### config.mk
export PLATFORM = asap7
export DESIGN_NAME = wb_writer
export DESIGN_NICKNAME = d
export VERILOG_FILES = /design/src/rtl/wb_pkg.sv /design/src/rtl/wb_fifo.sv /design/src/rtl/wb_writer.sv
export SDC_FILE = /design/constraint.sdc
export NUM_CORES = 1
export LEC_CHECK = 0
export BUFFER_PORTS_ARGS = -buffer_cell BUFx2_ASAP7_75t_R
export CAP_MARGIN = 40
export CORE_MARGIN = 2
export CORE_UTILIZATION = 50
export CORNER = BC
export DETAILED_ROUTE_END_ITERATION = 10
export GPL_ROUTABILITY_DRIVEN = 1
export PLACE_DENSITY = 0.77
export REMOVE_ABC_BUFFERS = 1
export SLEW_MARGIN = 0
export SYNTH_ARGS = -nofsm -noshare
export SYNTH_HDL_FRONTEND = slang
export SYNTH_SLANG_ARGS = --single-unit
### constraint.sdc
# times in ps, capacitances in fF
create_clock -name clk -period 170 [get_ports clk]
set_clock_uncertainty 5 [all_clocks]
set_input_delay 25.5 -clock clk [delete_from_list [all_inputs] [get_ports clk]]
set_output_delay 25.5 -clock clk [all_outputs]
set_load 2 [all_outputs]
### src/rtl/wb_pkg.sv
// Shared types for the write-back writer: opcodes, write target, FSM states and queue entry.
package wb_pkg;

  localparam int unsigned DATA_W = 8;
  localparam int unsigned RD_W   = 2;
  localparam int unsigned OP_W   = 4;

  localparam logic [OP_W-1:0] OP_LOAD = 4'h8;
  localparam logic [OP_W-1:0] OP_LRW  = 4'h9;

  typedef enum logic {
    TGT_RF = 1'b0,
    TGT_LR = 1'b1
  } tgt_e;

  typedef enum logic [1:0] {
    ST_IDLE   = 2'd0,
    ST_SETUP  = 2'd1,
    ST_STROBE = 2'd2,
    ST_HOLD   = 2'd3
  } state_e;

  typedef struct packed {
    tgt_e              tgt;
    logic [RD_W-1:0]   rd;
    logic [DATA_W-1:0] data;
  } wb_entry_t;

  localparam int unsigned ENTRY_W = $bits(wb_entry_t);

  // ALU opcodes 0x0-0x7, LOAD and LRW produce a register write.
  function automatic logic op_writes(input logic [OP_W-1:0] op);
    return !op[OP_W-1] || (op == OP_LOAD) || (op == OP_LRW);
  endfunction

endpackage

### src/rtl/wb_fifo.sv
// Pending-write queue; pointers carry one extra bit to tell full from empty.
// With WB_WRITER_FWD_EN defined the storage and pointers are exported for bypass lookup.
module wb_fifo
  import wb_pkg::*;
#(
  parameter int unsigned DEPTH = 2
) (
  input  logic               clk,
  input  logic               rst,
  input  logic               push,
  input  logic [ENTRY_W-1:0] wdata,
  input  logic               pop,
  output logic [ENTRY_W-1:0] head,
  output logic               empty,
  output logic               full
`ifdef WB_WRITER_FWD_EN
  ,
  output logic [DEPTH*ENTRY_W-1:0] mem_flat,
  output logic [$clog2(DEPTH):0]   rptr,
  output logic [$clog2(DEPTH):0]   count
`endif
);

  localparam int unsigned AW = $clog2(DEPTH);

  logic [AW:0]        r_wptr;
  logic [AW:0]        r_rptr;
  logic [ENTRY_W-1:0] r_mem [DEPTH];
  logic               w_push;
  logic               w_pop;

  assign w_push = push && !full;
  assign w_pop  = pop && !empty;

  assign empty = (r_wptr == r_rptr);
  assign full  = (r_wptr[AW] != r_rptr[AW]) && (r_wptr[AW-1:0] == r_rptr[AW-1:0]);
  assign head  = r_mem[r_rptr[AW-1:0]];

  always_ff @(posedge clk) begin
    if (rst) begin
      r_wptr <= '0;
      r_rptr <= '0;
    end else begin
      if (w_push) r_wptr <= r_wptr + (AW+1)'(1);
      if (w_pop)  r_rptr <= r_rptr + (AW+1)'(1);
    end
  end

  // Storage needs no reset: entries are only visible between the pointers.
  always_ff @(posedge clk) begin
    if (w_push && !rst) r_mem[r_wptr[AW-1:0]] <= wdata;
  end

`ifdef WB_WRITER_FWD_EN
  always_comb begin
    mem_flat = '0;
    for (int unsigned i = 0; i < DEPTH; i++) begin
      mem_flat[i*ENTRY_W +: ENTRY_W] = r_mem[i];
    end
  end

  assign rptr  = r_rptr;
  assign count = r_wptr - r_rptr;
`endif

endmodule

### src/rtl/wb_writer.sv
// Write-back writer: decodes the stage register, queues writes and replays them as SETUP/STROBE/HOLD.
// Optional macro WB_WRITER_FWD_EN adds fwd_valid/fwd_rd/fwd_data bypass outputs.
module wb_writer
  import wb_pkg::*;
#(
  parameter int unsigned DEPTH = 2
) (
  input  logic              clk,
  input  logic              rst,
  input  logic              in_valid,
  output logic              in_ready,
  input  logic [15:0]       insi,
  input  logic [DATA_W-1:0] alui,
  input  logic [DATA_W-1:0] memi,
  output logic              rf_we,
  output logic [RD_W-1:0]   rf_wd,
  output logic [DATA_W-1:0] rf_din,
  output logic              lr_we,
  output logic [DATA_W-1:0] lr_din,
  output logic              busy
`ifdef WB_WRITER_FWD_EN
  ,
  output logic              fwd_valid,
  output logic [RD_W-1:0]   fwd_rd,
  output logic [DATA_W-1:0] fwd_data
`endif
);

  state_e       r_state;
  tgt_e         r_tgt;
  logic         r_live;

  logic [OP_W-1:0] w_op;
  logic            w_writes;
  wb_entry_t       w_entry;
  wb_entry_t       w_head;
  logic            w_push;
  logic            w_pop;
  logic            w_empty;
  logic            w_full;
  logic            w_unused_bits;

  assign w_op          = insi[15:12];
  assign w_writes      = op_writes(w_op);
  assign w_unused_bits = ^insi[9:0];

  always_comb begin
    w_entry      = '0;
    w_entry.tgt  = (w_op == OP_LRW) ? TGT_LR : TGT_RF;
    w_entry.rd   = insi[11:10];
    w_entry.data = (w_op == OP_LOAD) ? memi : alui;
  end

  // Non-writing instructions are accepted but never enqueued.
  assign w_push   = in_valid && in_ready && w_writes;
  assign w_pop    = !w_empty && ((r_state == ST_IDLE) || (r_state == ST_HOLD));
  assign in_ready = r_live && !w_full;
  assign busy     = (r_state != ST_IDLE) || !w_empty;

`ifdef WB_WRITER_FWD_EN
  localparam int unsigned AW = $clog2(DEPTH);

  logic [DEPTH*ENTRY_W-1:0] w_mem_flat;
  logic [AW:0]              w_fifo_rptr;
  logic [AW:0]              w_fifo_count;
  logic [AW-1:0]            w_fwd_idx;
  wb_entry_t                w_fwd_ent;
`endif

  wb_fifo #(
    .DEPTH (DEPTH)
  ) u_fifo (
    .clk   (clk),
    .rst   (rst),
    .push  (w_push),
    .wdata (w_entry),
    .pop   (w_pop),
    .head  (w_head),
    .empty (w_empty),
    .full  (w_full)
`ifdef WB_WRITER_FWD_EN
    ,
    .mem_flat (w_mem_flat),
    .rptr     (w_fifo_rptr),
    .count    (w_fifo_count)
`endif
  );

  always_ff @(posedge clk) begin
    if (rst) begin
      r_state <= ST_IDLE;
      r_tgt   <= TGT_RF;
      r_live  <= 1'b0;
      rf_we   <= 1'b0;
      lr_we   <= 1'b0;
      rf_wd   <= '0;
      rf_din  <= '0;
      lr_din  <= '0;
    end else begin
      r_live <= 1'b1;
      rf_we  <= 1'b0;
      lr_we  <= 1'b0;
      case (r_state)
        ST_IDLE, ST_HOLD: begin
          if (w_pop) begin
            r_tgt   <= w_head.tgt;
            r_state <= ST_SETUP;
            if (w_head.tgt == TGT_RF) begin
              rf_wd  <= w_head.rd;
              rf_din <= w_head.data;
            end else begin
              lr_din <= w_head.data;
            end
          end else begin
            r_state <= ST_IDLE;
          end
        end
        ST_SETUP: begin
          r_state <= ST_STROBE;
          rf_we   <= (r_tgt == TGT_RF);
          lr_we   <= (r_tgt == TGT_LR);
        end
        ST_STROBE: r_state <= ST_HOLD;
        default:   r_state <= ST_IDLE;
      endcase
    end
  end

`ifdef WB_WRITER_FWD_EN
  // In-flight write is oldest; queue entries are scanned oldest to youngest so the youngest wins.
  always_comb begin
    fwd_valid = 1'b0;
    fwd_rd    = '0;
    fwd_data  = '0;
    w_fwd_idx = '0;
    w_fwd_ent = '0;
    if (((r_state == ST_SETUP) || (r_state == ST_STROBE)) && (r_tgt == TGT_RF)) begin
      fwd_valid = 1'b1;
      fwd_rd    = rf_wd;
      fwd_data  = rf_din;
    end
    for (int unsigned i = 0; i < DEPTH; i++) begin
      w_fwd_idx = w_fifo_rptr[AW-1:0] + AW'(i);
      w_fwd_ent = w_mem_flat[w_fwd_idx*ENTRY_W +: ENTRY_W];
      if (((AW+1)'(i) < w_fifo_count) && (w_fwd_ent.tgt == TGT_RF)) begin
        fwd_valid = 1'b1;
        fwd_rd    = w_fwd_ent.rd;
        fwd_data  = w_fwd_ent.data;
      end
    end
  end
`endif

endmodule

# Word-level counts from Yosys, hierarchy flattened
# Memory sizes are Yosys's and may differ from the RTL's. A register that Yosys moved wholly into a read port is not among the register bits.
# Index checks and enable logic that the tools add are counted.
word_totals:
  register_bits: 28
  ram_bits: 22
  input_bits: 35
  out_inout_bits: 22
  n_memories: 1
memory_table:
  columns: ["memory", "depth", "word_bits", "rd", "rd_ports_with_merged_regs", "write_ports", "line_no", "rtl"]
  rows:
  - ["u_fifo.r_mem", 2, 11, 1, 1, 1, "wb_fifo.sv:28", "logic [ENTRY_W-1:0] r_mem [DEPTH];"]
op_classes:
  add_sub_neg: 2
  eq_ne: 8
  muxes: 9
  n_bitwise: 3
  reduce_logical: 23
ops:
  columns: ["operator", "count"]
  rows:
  - ["equality test 4 bit, second input constant", 2]
  - ["logical AND 1 bit", 8]
  - ["two-way mux 8 bit", 1]
  - ["two-way mux 1 bit", 7]
  - ["case mux 2 bit (3 select lines)", 1]
  - ["AND reduction 3 bit", 2]
  - ["adder 2 x 1 -> 2 bit, second input constant", 2]
  - ["equality test 2 bit, second input constant", 2]
  - ["zero test 1 bit", 4]
  - ["logical OR 1 bit", 4]
  - ["OR reduction 2 bit", 2]
  - ["NOT 1 bit", 3]
  - ["equality test 2 x 1 -> 1 bit, second input constant", 1]
  - ["equality test 2 bit", 1]
  - ["zero test 2 bit", 1]
  - ["AND reduction 2 bit", 1]
  - ["nonzero test 2 bit", 1]
  - ["equality test 1 bit", 1]
  - ["!= test 1 bit", 1]

# Logic depth before layout (Yosys ltp)
# Gate-level depths: netlist of run 1.
depth:
  ltp_word: 10
  depth_mapped: 6

# Cells and area by module
# A second synthesis of run 1 with hierarchy kept.
unflattened:
  hier_cells: 274
  area_unflattened_um2: 35.415
modules_own_cells:
  columns: ["mod", "n_inst", "cells_each", "area_each_um2", "seq_area_each_um2"]
  rows:
  - ["wb_fifo", 1, 144, 18.867, 7.873]
  - ["wb_writer", 1, 130, 16.548, 6.998]

# Least setup slack after synthesis of run 1
# Ideal clock, no wire load.
synth_timing:
  path_type: "register to register"
  startpoint: "register u_fifo.r_wptr[0]"
  endpoint: "register with a tool-made name"
  arrival_time_ps: 150.7
  required_ps: 149.9
  slack_ps: -0.8
  path_stages_with_launch: 7
  synth_period_minus_slack_ps: 170.8
  cell_sequence: "DFFHQNx1 -> XOR2x1 -> OA21x2 -> BUFx12f -> BUFx12f -> AOI21x1 -> OA21x2"
synth_rtl:
  columns: ["item", "line_no", "rtl"]
  rows:
  - ["from (decl)", "wb_fifo.sv:26", "logic [AW:0] r_wptr;"]
  - ["from (signal assigned)", "wb_fifo.sv:44", "if (w_push) r_wptr <= r_wptr + (AW+1)'(1);"]

# Worst setup path after layout of run 1
layout_timing:
  startpoint: "register u_fifo.r_rptr[1]"
  endpoint: "output busy"
layout_via:
  elab_chain_cells: 3
layout_rtl:
  columns: ["item", "line_no", "rtl"]
  rows:
  - ["from (decl)", "wb_fifo.sv:27", "logic [AW:0] r_rptr;"]
  - ["from (signal assigned)", "wb_fifo.sv:45", "if (w_pop) r_rptr <= r_rptr + (AW+1)'(1);"]
  - ["equality test 2 bit", "wb_fifo.sv:35", "assign empty = (r_wptr == r_rptr);"]
  - ["zero test 1 bit", "wb_writer.sv:58", "assign busy = (r_state != ST_IDLE) || !w_empty;"]
  - ["logical OR 1 bit", "wb_writer.sv:58", null]
  - ["to (decl)", "wb_writer.sv:20", "output logic busy"]
# No other way between the ends.

==> run summary, run 1 <==
Status: complete, but fails checks
Failing checks: negative setup slack
Clock power share: 13.8%
Post-synthesis adder-cell area fraction: 0%
Register area: 14.87 µm²
DRT Wirelength: 701 µm
Top_reg_cell synth: DFFHQNx1
M2 Wirelength: 273 µm
Combinational Power Share: 48.8%
Fill count: 408
Least-Margin Pin Slew: 75.34 ps
Pleak: 28.79 nW
Synth area leader: DFFHQNx1
Hold_ws: 5.175 ps
Largest family of logic cells by synthesized area: compound AO/OA/AOI/OAI gates
Via density: 6.083
Unique cell type count in the Yosys netlist: 27
Multi-input logic area: 17.86 µm²
DIE AREA: 157.9 µm²
RSZ-0062 raised after global routing: yes
DRC viols: 0
CP startpoint kind: register
Height of the chip: 12.57 µm
Placeable Area: 70.96 µm²
DRT antenna net count: 0
DIE WIDTH: 12.57 µm
Final hold violation count: 0
Final global-route overflow total: 0
Worst setup EP type: primary output
Register area share after synthesis: 40.54%
Clk slew on worst S/H paths: 34 ps
WL per Instance: 1.623 µm
Synth top cells by count: INVx1, DFFHQNx1, AO21x1
CP Data Arrival Time: 164 ps
Inserted Clock Buffers: 5
Gr usage total: 5.112%
Placer Congestion: 0.5588
NetSw: 0.7422 mW
Tcrit/Tclk final: 114.2%
Rel. slew slack: 76.46%
Num rows: 31
Share of layout cells above drive strength 1: 38.92%
Pint: 1.384 mW
Share of the synthesized area in the top cell type: 40.54%
ANT cells: 0
Main area contributors after synthesis: DFFHQNx1, AO21x1, AND3x1
DR vias: 2628
Crit path required time: 140 ps
Most frequent cell after synthesis: INVx1
Number of global-route vias before repair: 2385
F_max: 5.151 GHz
Pins Over Slew Limit: 0
Drt pass-1 iters: 2
Max VDD drop: 11.69 mV
H-tree depth: 2
Cells after Synth: 299
Min-Delay Path Class: primary input to register
Clk sinks: 51
TritonCTS clock tree: done
Sw Ratio: 34.92%
Crit Path Class: register to primary output
M4 WL: 65 µm
Cell area after synthesis: 36.68 µm²
Worst skew pair latency: 43 ps
Power Density: 47590 nW/µm²
Fraction of registers with async set/reset: 0%
Post-DP Area: 41.68 µm²
Post-synthesis register bit count: 51
Final Cell Area: 44.67 µm²
Syn-to-layout area delta: 21.78%
CTS max path bufs: 2
I/O pin cnt: 57
Seq pwr share: 37.4%
Minimum clock period: 194.1 ps
XOR/XNOR Fraction of Synth Area: 1.868%
Compound-gate portion of the synthesized area: 23.17%
Layout net count: 404
R2R setup slack: -12 ps
First-pass GRT wire length: 1.108 mm
Simple-gate share of the synthesized area: 22.34%
Yosys warns: 1
MaxCap Viol Count: 0
Initial DRC Count: 82
Final worst slack: -24.12 ps
Avg Synthesized Cell Area: 0.1227 µm²
M3 WL: 345 µm
Port Buf Inserts: 46
Initial Util: 51.69%
Largest net degree at the start of global routing: 24
CTS root buf: BUFx2
Crit path max fanout: 3
Final HPWL DP: 498.8 µm
Final setup viols: 44
-- through the flow --
stage / utilization (%) / setup slack, ps / total power [mW] / TNS, ps / std cells
6_report: 62.95 / -24.12 / 2.126 / -295.6 / 432
5_1_grt: 62.95 / -31.04 / 2.192 / -479.0 / 432
4_1_cts: 61.87 / -25.46 / 2.059 / -217.2 / 427
3_5_place_dp: 58.74 / -4.464 / 1.756 / -46.72 / 408
3_3_place_gp: 58.74 / -3.890 / 1.744 / -36.26 / 408
2_1_floorplan: - / -28.41 / 1.513 / -855.0 / 282
-- final timing paths --
kind,from,end,cells past startpoint
setup / recovery,u_fifo.r_rptr[1],busy,5
setup reg to reg,u_fifo.r_wptr[0],u_fifo.r_mem[0][8],7
hold reg to reg,r_tgt,rf_we,1
hold / removal,alui[2],u_fifo.r_mem[1][2],3
-- metal layers --
layer  global-route usage, %  share of wire [%]  vias up
M7                         0                  0        -
M6                         0                  0        0
M5                     1.608                2.3        0
M4                     1.986                9.3       18
M3                     10.01                 49      120
M2                     11.21                 39     1371
M1                         -                  -     1119
-- cell type report --
type / count / area share (%)
inverter: 54 / 5.385
sequential: 51 / 33.29
tap: 62 / 4.047
timing repair buffer: 78 / 14.98
clock buffer: 8 / 2.317
multi-input combinational: 179 / 39.98
-- repair_timing --
item | 4_1_cts | 5_1_grt
pin swaps | 15 | 4
cloned | 1 | 5
hold buffers | 4 | 0
setup endpoints to repair | 13 | 47
hold endpoints to repair | 9 | 0
gates resized for setup | 9 | 8
setup buffers | 6 | 1
-- cell families after synthesis --
group,count (synthesis)
AOI/OAI and AO/OA,87
and+or+nand+nor,86
buffers and inverters,71
DFF,51
xor gates and xnor gates,4
-- worst max-delay path: stages, from the launching register on --
cell and delay, ps:
DFFHQNx1 47, XOR2x1 26, INVx1 9, AND4x1 20
INVx1 6, BUFx3 14
-- power by group through the flow --
stage | Clock [mW] | Combinational (mW) | Sequential [mW]
floorplan | 0 | 0.671 | 0.842
global placement | 0 | 0.929 | 0.816
detailed placement | 0 | 0.939 | 0.817
CTS | 0.294 | 0.970 | 0.795
global route | 0.306 | 1.08 | 0.804
finish | 0.294 | 1.04 | 0.794
-- layout by cell type (no fill, tap or decap) --
master	count
NOR2x1	23
AND2x2	2
OAI21x1	1
OA211x2	8
AOI21x1	4
DFFHQNx1	51
BUFx3	19
NAND2x1	11
AND4x2	1
OA21x2	20
OR4x1	2
BUFx24	1
NAND2x2	5
BUFx2	54
AND3x1	26
BUFx4f	2
AND5x2	1
AND4x1	13
XOR2x1	2
AO21x2	15
AND3x4	1
NOR2x2	1
AND2x4	1
INVx1	53
OR2x2	1
AO21x1	39
XNOR2x2	1
INVx4	1
XNOR2x1	1
BUFx6f	10
-- registers in the layout, summed over array words and instances, names as in the netlist, named ones only --
name           flops
r_tgt              1
rf_wd              2
lr_we              1
rf_din             8
rf_we              1
u_fifo.r_mem      22
u_fifo.r_wptr      2
lr_din             8
u_fifo.r_rptr      2
r_state            2
r_live             1
No activity file was read; power rests on OpenSTA's default activity.
==> run 2: changes to the inputs <==
- CORE_ASPECT_RATIO: default -> 0.7
==> run 2 against run 1 <==
Effect of this change:
- the run still ends with negative setup slack unresolved
- sequential power increased by 0.6%
- die area increased by 0.69%
- register-to-register slack got worse by 6 ps
- sequential share of layout area decreased by 0.57 points
- clock power decreased by 1%
- via count increased by 1.2%
- clock-buffer cell count decreased by 2
- hold slack got worse by 0.79 ps
- critical endpoint unchanged
==> run summary, run 2 (synthesis gave the netlist of run 1 again) <==
Status: complete, but fails checks
Failing checks: negative setup slack
DIE AREA: 159.0 µm²
Inserted Clock Buffers: 5
Tcrit/Tclk final: 117.9%
Crit path required time: 140 ps
Pleak: 31.06 nW
RSZ-0062 raised after global routing: yes
Final global-route overflow total: 0
Worst setup EP type: primary output
Via density: 6.242
M3 usage: 8.986%
CP Data Arrival Time: 170 ps
First-pass GRT wire length: 1.137 mm
Buf+Inv Stages, Crit Path: 3
Pwr Total: 2.163 mW
Worst skew pair latency: 45 ps
CP startpoint kind: register
Layout Cells excl Fill: 426
Initial DRC Count: 37
Max FFs per register: 22
Drt pass-1 iters: 4
DRT Wirelength: 717 µm
M4 Track Usage GR: 3.172%
DRC viols: 0
Minimum clock period: 200.5 ps
Crit path max fanout: 2
Clk slew on worst S/H paths: 39 ps
M2 Wirelength: 323 µm
Top Usage Layer GRT: M2
Largest net degree at the start of global routing: 24
Placer Congestion: 0.5501
Final Cell Area: 45.49 µm²
Fill count: 385
I/O pin cnt: 57
Post-DP Area: 41.74 µm²
H-tree depth: 2
Setup TNS: -703.1 ps
Critical Path Max Stage Delay: 51 ps
Max VDD drop: 16.07 mV
Num rows: 25
Commonest non-fill, non-tap cell in the layout: INVx1
F_max: 4.988 GHz
CTS max path bufs: 2
Layout net count: 410
ANT cells: 0
M3 WL: 293 µm
M4 WL: 89 µm
MaxCap Viol Count: 0
Post-Place Cells: 402
Critical Path, Cell by Cell: XNOR2x1 > BUFx3 > AND4x1 > INVx1 > BUFx3
Syn-to-layout area delta: 24.01%
Final setup viols: 48
Number of global-route vias before repair: 2399
Least-Margin Pin Slew: 67.83 ps
Height of the chip: 11.17 µm
Clk sinks: 51
DR vias: 2659
Port Buf Inserts: 46
DRT antenna net count: 0
Placeable Area: 68.53 µm²
Final hold violation count: 0
Gr usage total: 5.411%
Initial Util: 53.53%
Power Density: 47560 nW/µm²
Final HPWL DP: 531.9 µm
CTS root buf: BUFx2
WL per Instance: 1.683 µm
Min-Delay Path Class: primary input to register
Rel. slew slack: 78.80%
DIE WIDTH: 14.24 µm
CP max stage cell: DFFHQNx2
Final worst slack: -30.48 ps
Crit Path Class: register to primary output
Commonest cells after routing, fill and taps aside: INVx1, BUFx2, DFFHQNx1
Delay-heaviest family, CP: flip-flops
TritonCTS clock tree: done
Worst path most repeated cell: BUFx3
M2 GRT Util: 13.34%
Pins Over Slew Limit: 0
Share of layout cells above drive strength 1: 40.16%
[run 2: changes by cell type in the layout (fill, tap and decap cells not counted), moves of 2 or more]
cell,previous run,this run
BUFx2,54,51
BUFx3,19,24
NAND2x1,11,9
NAND2x2,5,7
BUFx12f,0,2
[run 2: worst reg2reg max path, delay by kind of cell (launching register included)]
family          cells  stage delay [ps]
buf+inv             3               50
xor+xnor            1               17
flops               1               52
simple gates        1               15
compound gates      2               41
[run 2: per-layer routing]
metal  vias up  part of all wire, %
M7           -                    0
M6           0                    0
M5           0                  1.5
M4          16                   12
M3         132                   41
M2        1380                   45
M1        1131                    -
[run 2: timing repair]
item | 4_1_cts | 5_1_grt
pin swaps | 6 | 4
gates resized for setup | 10 | 19
gates cloned | 0 | 6
setup buffers | 5 | 4
endpoints found under the setup margin | 16 | 47
hold endpoints to repair | 4 | 0
hold buffers | 2 | 0
[run 2: path summary, 6_finish.rpt]
check                            end  slack (ps)              from  depth (start not counted)
setup reg to reg           lr_din[6]         -18  u_fifo.r_rptr[0]                          7
hold reg to reg                rf_we          36             r_tgt                          1
setup / recovery                busy         -30  u_fifo.r_rptr[0]                          5
hold / removal    u_fifo.r_mem[0][3]           4           alui[3]                          3
[run 2: through the flow]
step | utilization, % | worst slack, ps | hold slack (ps)
after floorplan | - | -28.41 | 15.23
after global placement | 60.91 | -4.734 | 34.72
after detailed placement | 60.91 | -5.186 | 34.61
after CTS | 64.00 | -30.58 | 3.273
after global routing | 66.38 | -37.07 | 1.696
final | 66.38 | -30.48 | 4.386
[run 2: area by class of cell]
cell class / instances / area, µm² / share of cell area (%)
inverters: 54 / 2.406 / 5.288
flip-flops and latches: 51 / 14.89 / 32.72
multi-input cells: 179 / 17.85 / 39.23
repair buffers: 84 / 7.698 / 16.92
clock buffers: 6 / 0.8019 / 1.763
well taps: 50 / 1.458 / 3.205
clock inverters: 2 / 0.3937 / 0.8654
[run 2: power by group]
part / internal [mW] / switching [mW]
clock: 0.129 / 0.161
combinational: 0.563 / 0.511
sequential: 0.709 / 0.0901
==> run 3: changes to the inputs <==
- CORE_UTILIZATION: 50 -> 52
- CTS_BUF_LIST: default -> BUFx8_ASAP7_75t_R
- PLACE_DENSITY: 0.77 -> 0.8
==> run 3 against run 2 <==
Effect of this change:
- the flow still finishes with violations (negative setup slack)
- design area is 1.8% lower
- setup slack gained 10 ps
- non-clock buffer count down 6
- sequential cell count is the same
- via count is 2.8% lower
- power grew 0.30%
- global-route usage barely moved
- first-iteration DRC count up 16%
- sequential power about the same
- largest cell class unchanged
- clock-buffer cell count is the same
- critical path type unchanged
- register-to-register slack improved by 12 ps
- core utilization rose by 0.23 points
==> run summary, run 3 (synthesis gave the netlist of run 1 again) <==
Clk slew on worst S/H paths: 15 ps
Critical Path Max Stage Delay: 43 ps
Status: complete, but fails checks
Placeable Area: 67.07 µm²
Combinational Power Share: 48.0%
ANT cells: 0
Number of global-route vias before repair: 2280
WL per Instance: 1.652 µm
DIE AREA: 154.8 µm²
CP max stage cell: DFFHQNx1
Inserted Clock Buffers: 5
Final hold violation count: 0
DRT Wirelength: 692 µm
Layout net count: 403
Least-Margin Pin Slew: 65.78 ps
Setup TNS: -91.66 ps
R2R setup slack: -6 ps
Final worst slack: -20.24 ps
Worst path most repeated cell: BUFx6f
Multi-input logic area: 17.71 µm²
Minimum clock period: 190.2 ps
Rel. slew slack: 79.44%
Initial DRC Count: 43
Worst skew pair latency: 38 ps
Crit path required time: 140 ps
DR vias: 2585
Register area: 14.87 µm²
Pleak: 30.06 nW
DRT antenna net count: 0
Commonest non-fill, non-tap cell in the layout: INVx1
Drt pass-1 iters: 4
RSZ-0062 raised after global routing: yes
Sw Ratio: 34.41%
Commonest cells after routing, fill and taps aside: INVx1, DFFHQNx1, BUFx2
Worst setup EP type: primary output
F_max: 5.257 GHz
Placer Congestion: 0.5413
Initial Util: 54.70%
Final global-route overflow total: 0
Largest net degree at the start of global routing: 24
CTS root buf: BUFx8
Fill count: 349
Failing checks: negative setup slack
DRC viols: 0
Crit path max fanout: 3
Min-Delay Path Class: primary input to register
CP Data Arrival Time: 160 ps
Port Buf Inserts: 46
Tcrit/Tclk final: 111.9%
Via density: 6.169
Max VDD drop: 16.00 mV
H-tree depth: 2
Num rows: 25
Crit Path Class: register to primary output
Critical Path, Cell by Cell: XOR2x1 > NAND2x2 > BUFx6f > AND2x4 > BUFx6f
Clk sinks: 51
Power Density: 48580 nW/µm²
Pwr Total: 2.170 mW
First-pass GRT wire length: 1.101 mm
I/O pin cnt: 57
CP startpoint kind: register
Pins Over Slew Limit: 0
Pint: 1.423 mW
Hold_ws: 4.746 ps
Syn-to-layout area delta: 21.78%
Height of the chip: 11.03 µm
MaxCap Viol Count: 0
DIE WIDTH: 14.04 µm
NetSw: 0.7467 mW
Clock power share: 15.3%
Final HPWL DP: 513.2 µm
CTS max path bufs: 2
Max FFs per register: 22
Share of layout cells above drive strength 1: 38.75%
Gr usage total: 5.411%
Final setup viols: 13
Seq pwr share: 36.7%
TritonCTS clock tree: done
[run 3: cell types whose count changed in the layout (fill, tap and decap cells not counted), moves of 2 or more]
cell     delta
BUFx2       -6
BUFx8       +6
BUFx3       -3
NAND2x2     -2
[run 3: path summary, 6_finish.rpt]
| path | endpoint | cells past startpoint | start |
|---|---|---|---|
| worst min-delay path | u_fifo.r_mem[0][9] | 3 | insi[11] |
| worst max-delay path | in_ready | 5 | u_fifo.r_rptr[1] |
| worst min register to register | rf_we | 1 | r_tgt |
| worst max register to register | u_fifo.r_mem[1][0] | 7 | u_fifo.r_wptr[0] |
[run 3: layout make-up]
class	count	area share (%)
flip-flops and latches	51	33.29
well taps	50	3.264
clock buffers	6	2.350
multi-input cells	178	39.65
inverters	54	5.385
repair buffers	78	15.63
clock inverters	2	0.4243
[run 3: routing by layer]
metal	vias to the layer above	GRT usage, %	routed length, µm
M1	1118	-	-
M2	1330	12.83	317
M3	125	8.683	272
M4	12	3.642	85
M5	0	1.548	16
M6	0	0	0
M7	-	0	0
[run 3: worst max-delay path: cells and delay by family, from the launching register on]
kind | cells | cell delay [ps]
XOR/XNOR | 1 | 26
buffers and inverters | 2 | 25
flip-flops | 1 | 43
AND/OR/NAND/NOR | 2 | 27
[run 3: metrics by stage]
stage / util, % / instance area, µm² / instances / worst slack, ps
after floorplan: - / 34.66 / 282 / -28.41
after global placement: 62.15 / 41.68 / 400 / -5.202
after detailed placement: 62.15 / 41.68 / 400 / -5.935
after CTS: 64.87 / 43.51 / 412 / -23.51
after global routing: 66.61 / 44.67 / 419 / -25.66
final: 66.61 / 44.67 / 419 / -20.24
[run 3: what timing repair did]
action | 4_1_cts | 5_1_grt
gates resized for setup | 8 | 14
setup buffers | 4 | 4
cloned | 0 | 4
pin swaps | 5 | 13
endpoints found under the hold margin | 0 | 0
hold buffers | 0 | 0
setup endpoints to repair | 13 | 34
[run 3: power groups by stage]
stage / Sequential, mW / Combinational (mW) / Clock [mW]
finish: 0.797 / 1.04 / 0.331
global route: 0.805 / 1.09 / 0.344
CTS: 0.798 / 0.983 / 0.331
floorplan: 0.842 / 0.671 / 0
detailed placement: 0.818 / 0.951 / 0
global placement: 0.816 / 0.942 / 0
